## src/rtl/dshift_seq.sv

```systemverilog
// dshift_seq: command-driven sequencer for a bank of delay-shift lanes.
// Accepts one shift command (op/len/base/lk0), streams source reads, drives
// per-lane dir/lk0/din_sel, flushes the lanes and pulses done at the end.
// Optional feature macro: DSHIFT_SEQ_SKEW_EN. When it is defined, lane k is
// delayed k cycles for systolic injection. When it is undefined, all lanes
// share the lane-0 drive and DRAIN lasts one cycle.
module dshift_seq #(
    parameter int DEPTH  = 4,
    parameter int N_LANE = 4,
    parameter int LEN_W  = 8,
    parameter int ADDR_W = 10
) (
    input  logic                  clk,
    input  logic                  sys_rst,
    input  logic                  cmd_valid,
    output logic                  cmd_ready,
    input  logic [1:0]            cmd_op,
    input  logic                  cmd_lk0,
    input  logic [LEN_W-1:0]      cmd_len,
    input  logic [ADDR_W-1:0]     cmd_base,
    output logic                  rd_en,
    output logic [ADDR_W-1:0]     rd_addr,
    output logic [2*N_LANE-1:0]   dir_o,
    output logic [N_LANE-1:0]     lk0_o,
    output logic [N_LANE-1:0]     din_sel_o,
    output logic                  busy,
    output logic                  done
);

    typedef enum logic [1:0] {
        IDLE   = 2'd0,
        STREAM = 2'd1,
        FLUSH  = 2'd2,
        DRAIN  = 2'd3
    } state_e;

    localparam logic [1:0] OP_CLR = 2'b00;
    localparam logic [1:0] OP_NEW = 2'b11;

`ifdef DSHIFT_SEQ_SKEW_EN
    localparam int N_EFF = N_LANE;
`else
    localparam int N_EFF = 1;
`endif

    localparam int FLUSH_W = (DEPTH > 1) ? $clog2(DEPTH) : 1;
    localparam int DRAIN_W = (N_EFF > 1) ? $clog2(N_EFF) : 1;
    localparam logic [FLUSH_W-1:0] FLUSH_LAST = FLUSH_W'(DEPTH - 1);
    localparam logic [DRAIN_W-1:0] DRAIN_LAST = DRAIN_W'(N_EFF - 1);

    state_e               state_q, state_d;
    logic [LEN_W-1:0]     cnt_q, cnt_d;
    logic [FLUSH_W-1:0]   flush_q, flush_d;
    logic [DRAIN_W-1:0]   drain_q, drain_d;
    logic [1:0]           op_q, op_d;
    logic [LEN_W-1:0]     len_q, len_d;
    logic                 lk0_q, lk0_d;
    logic [ADDR_W-1:0]    rd_addr_q, rd_addr_d;
    logic                 rd_en_q;
    logic                 busy_q;
    logic                 done_q, done_d;
    logic                 accept;

    // Lane-0 drive for the next cycle, derived from the current state so
    // that lane 0 sees the data one cycle after its read strobe.
    logic [1:0]           ln_dir_d;
    logic                 ln_lk0_d;
    logic                 ln_sel_d;

    // A command is only taken in IDLE and never while reset is asserted.
    assign cmd_ready = sys_rst && (state_q == IDLE);
    assign accept    = cmd_valid && cmd_ready;

    // Next-state, counters and command latch selection.
    always_comb begin
        state_d   = state_q;
        cnt_d     = cnt_q;
        flush_d   = flush_q;
        drain_d   = drain_q;
        op_d      = op_q;
        len_d     = len_q;
        lk0_d     = lk0_q;
        rd_addr_d = rd_addr_q;
        done_d    = 1'b0;
        unique case (state_q)
            IDLE: begin
                if (accept) begin
                    op_d  = cmd_op;
                    len_d = cmd_len;
                    lk0_d = cmd_lk0;
                    // Nothing to stream: complete at once and stay idle.
                    if ((cmd_op == OP_CLR) || (cmd_len == '0)) begin
                        done_d = 1'b1;
                    end else begin
                        state_d   = STREAM;
                        cnt_d     = '0;
                        rd_addr_d = cmd_base;
                    end
                end
            end
            STREAM: begin
                if (cnt_q == len_q - LEN_W'(1)) begin
                    if (op_q == OP_NEW) begin
                        state_d = DRAIN;
                        drain_d = '0;
                    end else begin
                        state_d = FLUSH;
                        flush_d = '0;
                    end
                end else begin
                    cnt_d     = cnt_q + LEN_W'(1);
                    rd_addr_d = rd_addr_q + ADDR_W'(1);
                end
            end
            FLUSH: begin
                if (flush_q == FLUSH_LAST) begin
                    state_d = DRAIN;
                    drain_d = '0;
                end else begin
                    flush_d = flush_q + FLUSH_W'(1);
                end
            end
            DRAIN: begin
                if (drain_q == DRAIN_LAST) begin
                    state_d = IDLE;
                    done_d  = 1'b1;
                end else begin
                    drain_d = drain_q + DRAIN_W'(1);
                end
            end
            default: state_d = IDLE;
        endcase
    end

    // Lane-0 drive: streaming feeds source data, flushing pushes zeros with
    // the same direction, everything else clears the lanes.
    always_comb begin
        ln_dir_d = 2'b00;
        ln_lk0_d = 1'b0;
        ln_sel_d = 1'b0;
        if (state_q == STREAM) begin
            ln_dir_d = op_q;
            ln_sel_d = 1'b1;
            ln_lk0_d = (op_q == OP_NEW) ? lk0_q : 1'b0;
        end else if (state_q == FLUSH) begin
            ln_dir_d = op_q;
        end
    end

    // Control state and registered handshake/read outputs.
    always_ff @(posedge clk) begin
        if (!sys_rst) begin
            state_q   <= IDLE;
            cnt_q     <= '0;
            flush_q   <= '0;
            drain_q   <= '0;
            rd_addr_q <= '0;
            rd_en_q   <= 1'b0;
            busy_q    <= 1'b0;
            done_q    <= 1'b0;
        end else begin
            state_q   <= state_d;
            cnt_q     <= cnt_d;
            flush_q   <= flush_d;
            drain_q   <= drain_d;
            rd_addr_q <= rd_addr_d;
            rd_en_q   <= (state_d == STREAM);
            busy_q    <= (state_d != IDLE);
            done_q    <= done_d;
        end
    end

    // Latched command fields; only meaningful while a command is active.
    always_ff @(posedge clk) begin
        op_q  <= op_d;
        len_q <= len_d;
        lk0_q <= lk0_d;
    end

    assign rd_en   = rd_en_q;
    assign rd_addr = rd_addr_q;
    assign busy    = busy_q;
    assign done    = done_q;

`ifdef DSHIFT_SEQ_SKEW_EN
    logic [1:0] dir_q [N_LANE];
    logic       lkl_q [N_LANE];
    logic       sel_q [N_LANE];

    // Skew chain: lane k repeats lane k-1 one cycle later.
    always_ff @(posedge clk) begin
        if (!sys_rst) begin
            for (int k = 0; k < N_LANE; k++) begin
                dir_q[k] <= 2'b00;
                lkl_q[k] <= 1'b0;
                sel_q[k] <= 1'b0;
            end
        end else begin
            dir_q[0] <= ln_dir_d;
            lkl_q[0] <= ln_lk0_d;
            sel_q[0] <= ln_sel_d;
            for (int k = 1; k < N_LANE; k++) begin
                dir_q[k] <= dir_q[k-1];
                lkl_q[k] <= lkl_q[k-1];
                sel_q[k] <= sel_q[k-1];
            end
        end
    end

    for (genvar k = 0; k < N_LANE; k++) begin : g_lane
        assign dir_o[2*k +: 2] = dir_q[k];
        assign lk0_o[k]        = lkl_q[k];
        assign din_sel_o[k]    = sel_q[k];
    end
`else
    logic [1:0] dir_q;
    logic       lkl_q;
    logic       sel_q;

    // Single lane-0 register broadcast to every lane.
    always_ff @(posedge clk) begin
        if (!sys_rst) begin
            dir_q <= 2'b00;
            lkl_q <= 1'b0;
            sel_q <= 1'b0;
        end else begin
            dir_q <= ln_dir_d;
            lkl_q <= ln_lk0_d;
            sel_q <= ln_sel_d;
        end
    end

    assign dir_o     = {N_LANE{dir_q}};
    assign lk0_o     = {N_LANE{lkl_q}};
    assign din_sel_o = {N_LANE{sel_q}};
`endif

endmodule

```

## config.mk

```make
export PLATFORM = ihp-sg13g2
export DESIGN_NAME = dshift_seq
export DESIGN_NICKNAME = d
export VERILOG_FILES = /design/src/rtl/dshift_seq.sv
export SDC_FILE = /design/constraint.sdc
export NUM_CORES = 1
export LEC_CHECK = 0
export BUFFER_PORTS_ARGS = -buffer_cell sg13g2_buf_4
export CAP_MARGIN = 20
export CORE_UTILIZATION = 41
export CTS_CLUSTER_SIZE = 5
export DETAILED_ROUTE_END_ITERATION = 10
export HOLD_SLACK_MARGIN = 0.08
export PLACE_DENSITY = 0.68
export SLEW_MARGIN = 20
export SYNTH_ARGS = -nofsm -noshare
export SYNTH_HDL_FRONTEND = slang
export SYNTH_SLANG_ARGS = --single-unit
```

## constraint.sdc

```tcl
create_clock -name clk -period 1.9 [get_ports clk]
set_input_delay 0.38 -clock clk [delete_from_list [all_inputs] [get_ports clk]]
set_output_delay 0.38 -clock clk [all_outputs]
set_load 0.01 [all_outputs]
```

## Word-level counts from Yosys, hierarchy flattened

Cells that the tools add are included.

| storage, ports and cells | value |
|---|---|
| flip-flop bits (word level) | 41 |
| input bits | 24 |
| output and inout port bits | 30 |
| logic and storage cells | 80 |

| cells by class | value |
|---|---|
| $add $sub $neg | 5 |
| eq/ne operators | 15 |
| muxes and demuxes | 31 |
| reductions and logical operators | 15 |

Operators by type and width:

| kind | count |
|---|---|
| 10-bit two-way mux | 3 |
| 8-bit two-way mux | 3 |
| 2-bit two-way mux | 10 |
| 10-bit one-hot mux with 2 select lines | 1 |
| 2-bit != test (second input constant) | 8 |
| 8-bit one-hot mux with 2 select lines | 1 |
| 4-bit AND reduction | 3 |
| 10-bit by 1-bit adder with 10-bit output (second input constant) | 1 |
| 1-bit two-way mux | 9 |
| 8-bit by 1-bit adder with 8-bit output (second input constant) | 1 |
| 2-bit == test (second input constant) | 4 |
| 8-bit == test | 1 |
| 8-bit logical NOT | 1 |
| 2-bit one-hot mux with 4 select lines | 1 |
| 8-bit by 1-bit subtractor with 8-bit output (second input constant) | 1 |
| 2-bit nonzero test | 3 |
| 2-bit by 1-bit == test with 1-bit output (second input constant) | 2 |
| 2-bit logical NOT | 2 |
| 2-bit one-hot mux with 2 select lines | 1 |
| 1-bit one-hot mux with 3 select lines | 1 |
| 3-bit AND reduction | 1 |
| 3-bit nonzero test | 1 |
| 2-bit by 1-bit adder with 2-bit output (second input constant) | 1 |
| 1-bit logical AND | 2 |
| other kinds (4) | 4 |

## Longest topological paths before layout

| logic depth | value |
|---|---|
| depth in word-level cells | 6 |
| gate-level depth with buffers | 10 |
| gate-level depth less buffers | 7 |

## Worst setup path before layout

OpenSTA, ideal clock, no wires.

| path | value |
|---|---|
| kind | input-to-reg |
| start | input sys_rst |
| end | register cnt_q[6] |
| setup time | 125 ps |
| arrival | 1453 ps |
| required time | 1775 ps |
| slack | 322 ps |
| cell stages on the path | 9 |
| path buffers | 2 |
| path through | buf_8 -> inv_2 -> nor4_2 -> and2_1 -> buf_1 -> a21oi_2 -> a221oi_1 -> a21o_1 -> a21oi_1 |

| on the way | value |
|---|---|
| cells in the longest elaborated chain, start to end | 4 |

RTL lines:

| what | RTL line | text |
|---|---|---|
| from (decl) | 14 | `input logic sys_rst,` |
| 1-bit logical AND | 71 | `assign cmd_ready = sys_rst && (state_q == IDLE);` |
| 1-bit logical AND | 72 | `assign accept = cmd_valid && cmd_ready;` |
| 2-bit != test (no line) | -- |  |
| 4-bit AND reduction (no line) | -- |  |
| to (signal assigned) | 163 | `cnt_q <= cnt_d;` |
| to (decl) | 52 | `logic [LEN_W-1:0] cnt_q, cnt_d;` |

Parallel ways exist; a longest one is shown, timed or not.
A chain may end at the register's enable or synchronous reset.

## Final worst setup path

| path | value |
|---|---|
| start | register len_q[0] |
| end | register rd_addr_q[3] (netlist: rd_addr[3]) |

| on the way | value |
|---|---|
| cells in the longest elaborated chain, start to end | 4 |

RTL lines:

| what | RTL line | text |
|---|---|---|
| from (decl) | 56 | `logic [LEN_W-1:0] len_q, len_d;` |
| from (signal assigned) | 176 | `len_q <= len_d;` |
| 8-bit by 1-bit subtractor with 8-bit output | 102 | `if (cnt_q == len_q - LEN_W'(1)) begin` |
| 8-bit == test | 102 |  |
| 2-bit != test (no line) | -- |  |
| 4-bit AND reduction (no line) | -- |  |
| to (signal assigned) | 166 | `rd_addr_q <= rd_addr_d;` |
| to (decl) | 58 | `logic [ADDR_W-1:0] rd_addr_q, rd_addr_d;` |

No other way between the ends.

==> out/qor.yml <==
rrSetupSlack_ps: 180
diodes: 0
grt_pass1_wl_mm: 12.56
yosys_warnings: 1
use_metal4: 0
ant_nets: 0
arrival_ps: 1800
fin_crit_sh: 0.9044
crit_required_ps: 1990
clock_sinks: 40
nNetsFinal: 365
grt_start_max_net_pins: 9
min_from: "lk0_q"
synth_cells: 248
powerDensity_mw_per_mm2: 375.1
core_area_mm2: 0.009344
clockBufferDepth: 2
setup.worst_path.start_class: "register"
synth_top_cell_area_share: 0.4826
critPathCapture: "rd_addr[3]"
taps: 0
status: "completed"
ys_types: 33
yosysSeqAreaShare: 0.4826
crit_chain: "or4_1 > xor2_1 > a221oi_1 > nor3_2 > a22oi_1 > buf_2 > o21ai_1 > a221oi_1"
initial_core_util: 0.4346
die_h_um: 134.5
area_delta_synth_final_pct: 26.94
drcViolationCount: 0
cp_top_family: "compound AO/OA/AOI/OAI gates"
r2r_end: "rd_addr[3]"
setup_ws_ps: 181.7
min_period_ps: 1718
via_count: 1911
grt-ovfl-total: 0
fanout_violations: 0
track_usage: 0.06294
slowest_delay_ps: 270
post-cts-setup-buffers: 0
fmax_mhz: 582.0
finalSetupTns_ps: 0
drt-pass1-iter-count: 4
clkSlewWorstSetupHoldPaths_ps: 40
die-area_mm2: 0.01810
cp.depth: 8
grt_util_metal3: 0.1026
slew_viol_final: 0
setup_viol: 0
root_buffer: "buf_4"
htree_levels: 3
grt_setup_unrepaired: "no"
path_buf_inv: 1
ys_ff_latch: 40
synth_xor_area_frac: 0.02860
top_usage_layer: "Metal2"
place_ws_ps: 203.3
endpoint_kind: "register"
layout-drive-gt1-share: 0.2035
worstSetupStartpoint: "len_q[0]"
synth_compound_gate_area_share: 0.1470
crit_top_cell: "a221oi_1"
use_metal2: 0.1550
syn_area_per_cell_um2: 16.37
synth_comb_area_leader: "simple AND/OR/NAND/NOR gates"
layout_common_cells: "buf_4, dfrbpq_1, tiehi"
post_drt_via_cell_ratio: 5.637
cts_made_buffers: 9
antenna_found_initial: 0
hold_buffers: 0
numPortBuffers: 53
gp_congestion: 0.4958
wl_mm: 7.857
ctsResizeCount: 0
tightest_slew_ps: 351.1
finClkSkew_ps: 4.943
reg2reg_from: "len_q[0]"
row_count: 25
hold_viol: 0
cp_slowest_cell: "or4_1"
first_global_vias: 1998
synthMuxAreaShare: 0.06256
cp_max_fo: 7
p_total_w: 0.001933
max-slew-margin-rel: 0.8600
leakagePower_nw: 289.1
dp_hpwl_mm: 6.269
die_w_um: 134.5
clk_latency_ps: 230
crit_type: "register to register"
max_cap_viol_count: 0
synth_top_area_cell: "dfrbpq_1"
netlist_area_mm2: 0.004061
ff2ff_path_depth: 8
final_common_cell: "buf_4"
yosys.area_share.simple: 0.2140
synth_area_leaders: "dfrbpq_1, mux2_1, a21oi_1"
dr.first_iter.drc_count: 121
cts_tree: "done"
hold_path.class: "register to register"
vdd_drop_max_mv: 2.452
routed_wire_length_per_instance_um: 23.18
pin_count: 54
-- metrics by stage --
stage / hold WS [ps] / area, um2 / util / cells
after floorplan: 258.4 / 4344 / - / 287
after global placement: 270.1 / 5024 / 0.5377 / 330
after detailed placement: 277.6 / 5024 / 0.5377 / 330
after CTS: 289.1 / 5155 / 0.5517 / 339
after global routing: 309.4 / 5155 / 0.5517 / 339
final: 287.2 / 5155 / 0.5517 / 339
-- power breakdown --
part | internal [W] | total [W] | switching (W)
Clock | 0.000173 | 0.000360 | 0.000186
Sequential | 0.00123 | 0.00128 | 0.0000521
Combinational | 0.000150 | 0.000289 | 0.000139
Total | 0.00156 | 0.00193 | 0.000378
-- synthesized netlist by cell type (all sizes together) --
library cell  count
tiehi             1
a21o              4
a22oi             5
nand2            12
inv              14
or4               1
and4              4
a221oi           10
xnor2             6
nor4              6
a21oi            20
nand3             9
nor2             18
nand4             1
or2               2
nor3              8
buf              22
and2             16
nand2b            6
dfrbpq           40
mux2             14
o21ai            17
xor2              2
or3               2
nand3b            1
and3              3
nor2b             4
-- cells by family after synthesis --
| kind of cell | count (synthesis) |
|---|---|
| flip-flops | 40 |
| other | 1 |
| AND/OR/NAND/NOR | 93 |
| AO/OA/AOI/OAI | 56 |
| XOR/XNOR | 8 |
| buffers and inverters | 36 |
| multiplexers | 14 |
-- cell type report --
type | count | area (um2)
repair buffers | 65 | 860.0
multi-input cells | 171 | 1836
fillers | 527 | 4189
flip-flops and latches | 40 | 1960
inverters | 14 | 78.02
tie cells | 40 | 290.3
clock buffers | 9 | 130.6
-- how the worst min path moves through the flow --
| stage | endpoint | slack, ps | cells past startpoint |
|---|---|---|---|
| floorplan | lkl_q | 260 | 1 |
| global placement | lkl_q | 270 | 1 |
| detailed placement | lkl_q | 280 | 1 |
| CTS | lkl_q | 290 | 1 |
| global route | lkl_q | 310 | 1 |
| finish | lkl_q | 290 | 1 |
-- state kept, by name (all words and copies together) (netlist names) --
name / cells
rd_en: 1
done: 1
busy: 1
flush_q: 2
lkl_q: 1
rd_addr: 10
len_q: 8
state_q: 2
cnt_q: 8
op_q: 2
dir_q: 2
sel_q: 1
lk0_q: 1
-- routing by layer --
metal / up-vias / routed length (um)
Metal5: - / 7
Metal4: 2 / 57
Metal3: 22 / 3662
Metal2: 852 / 4130
Metal1: 1035 / -
(Power assumes the default switching activity.)
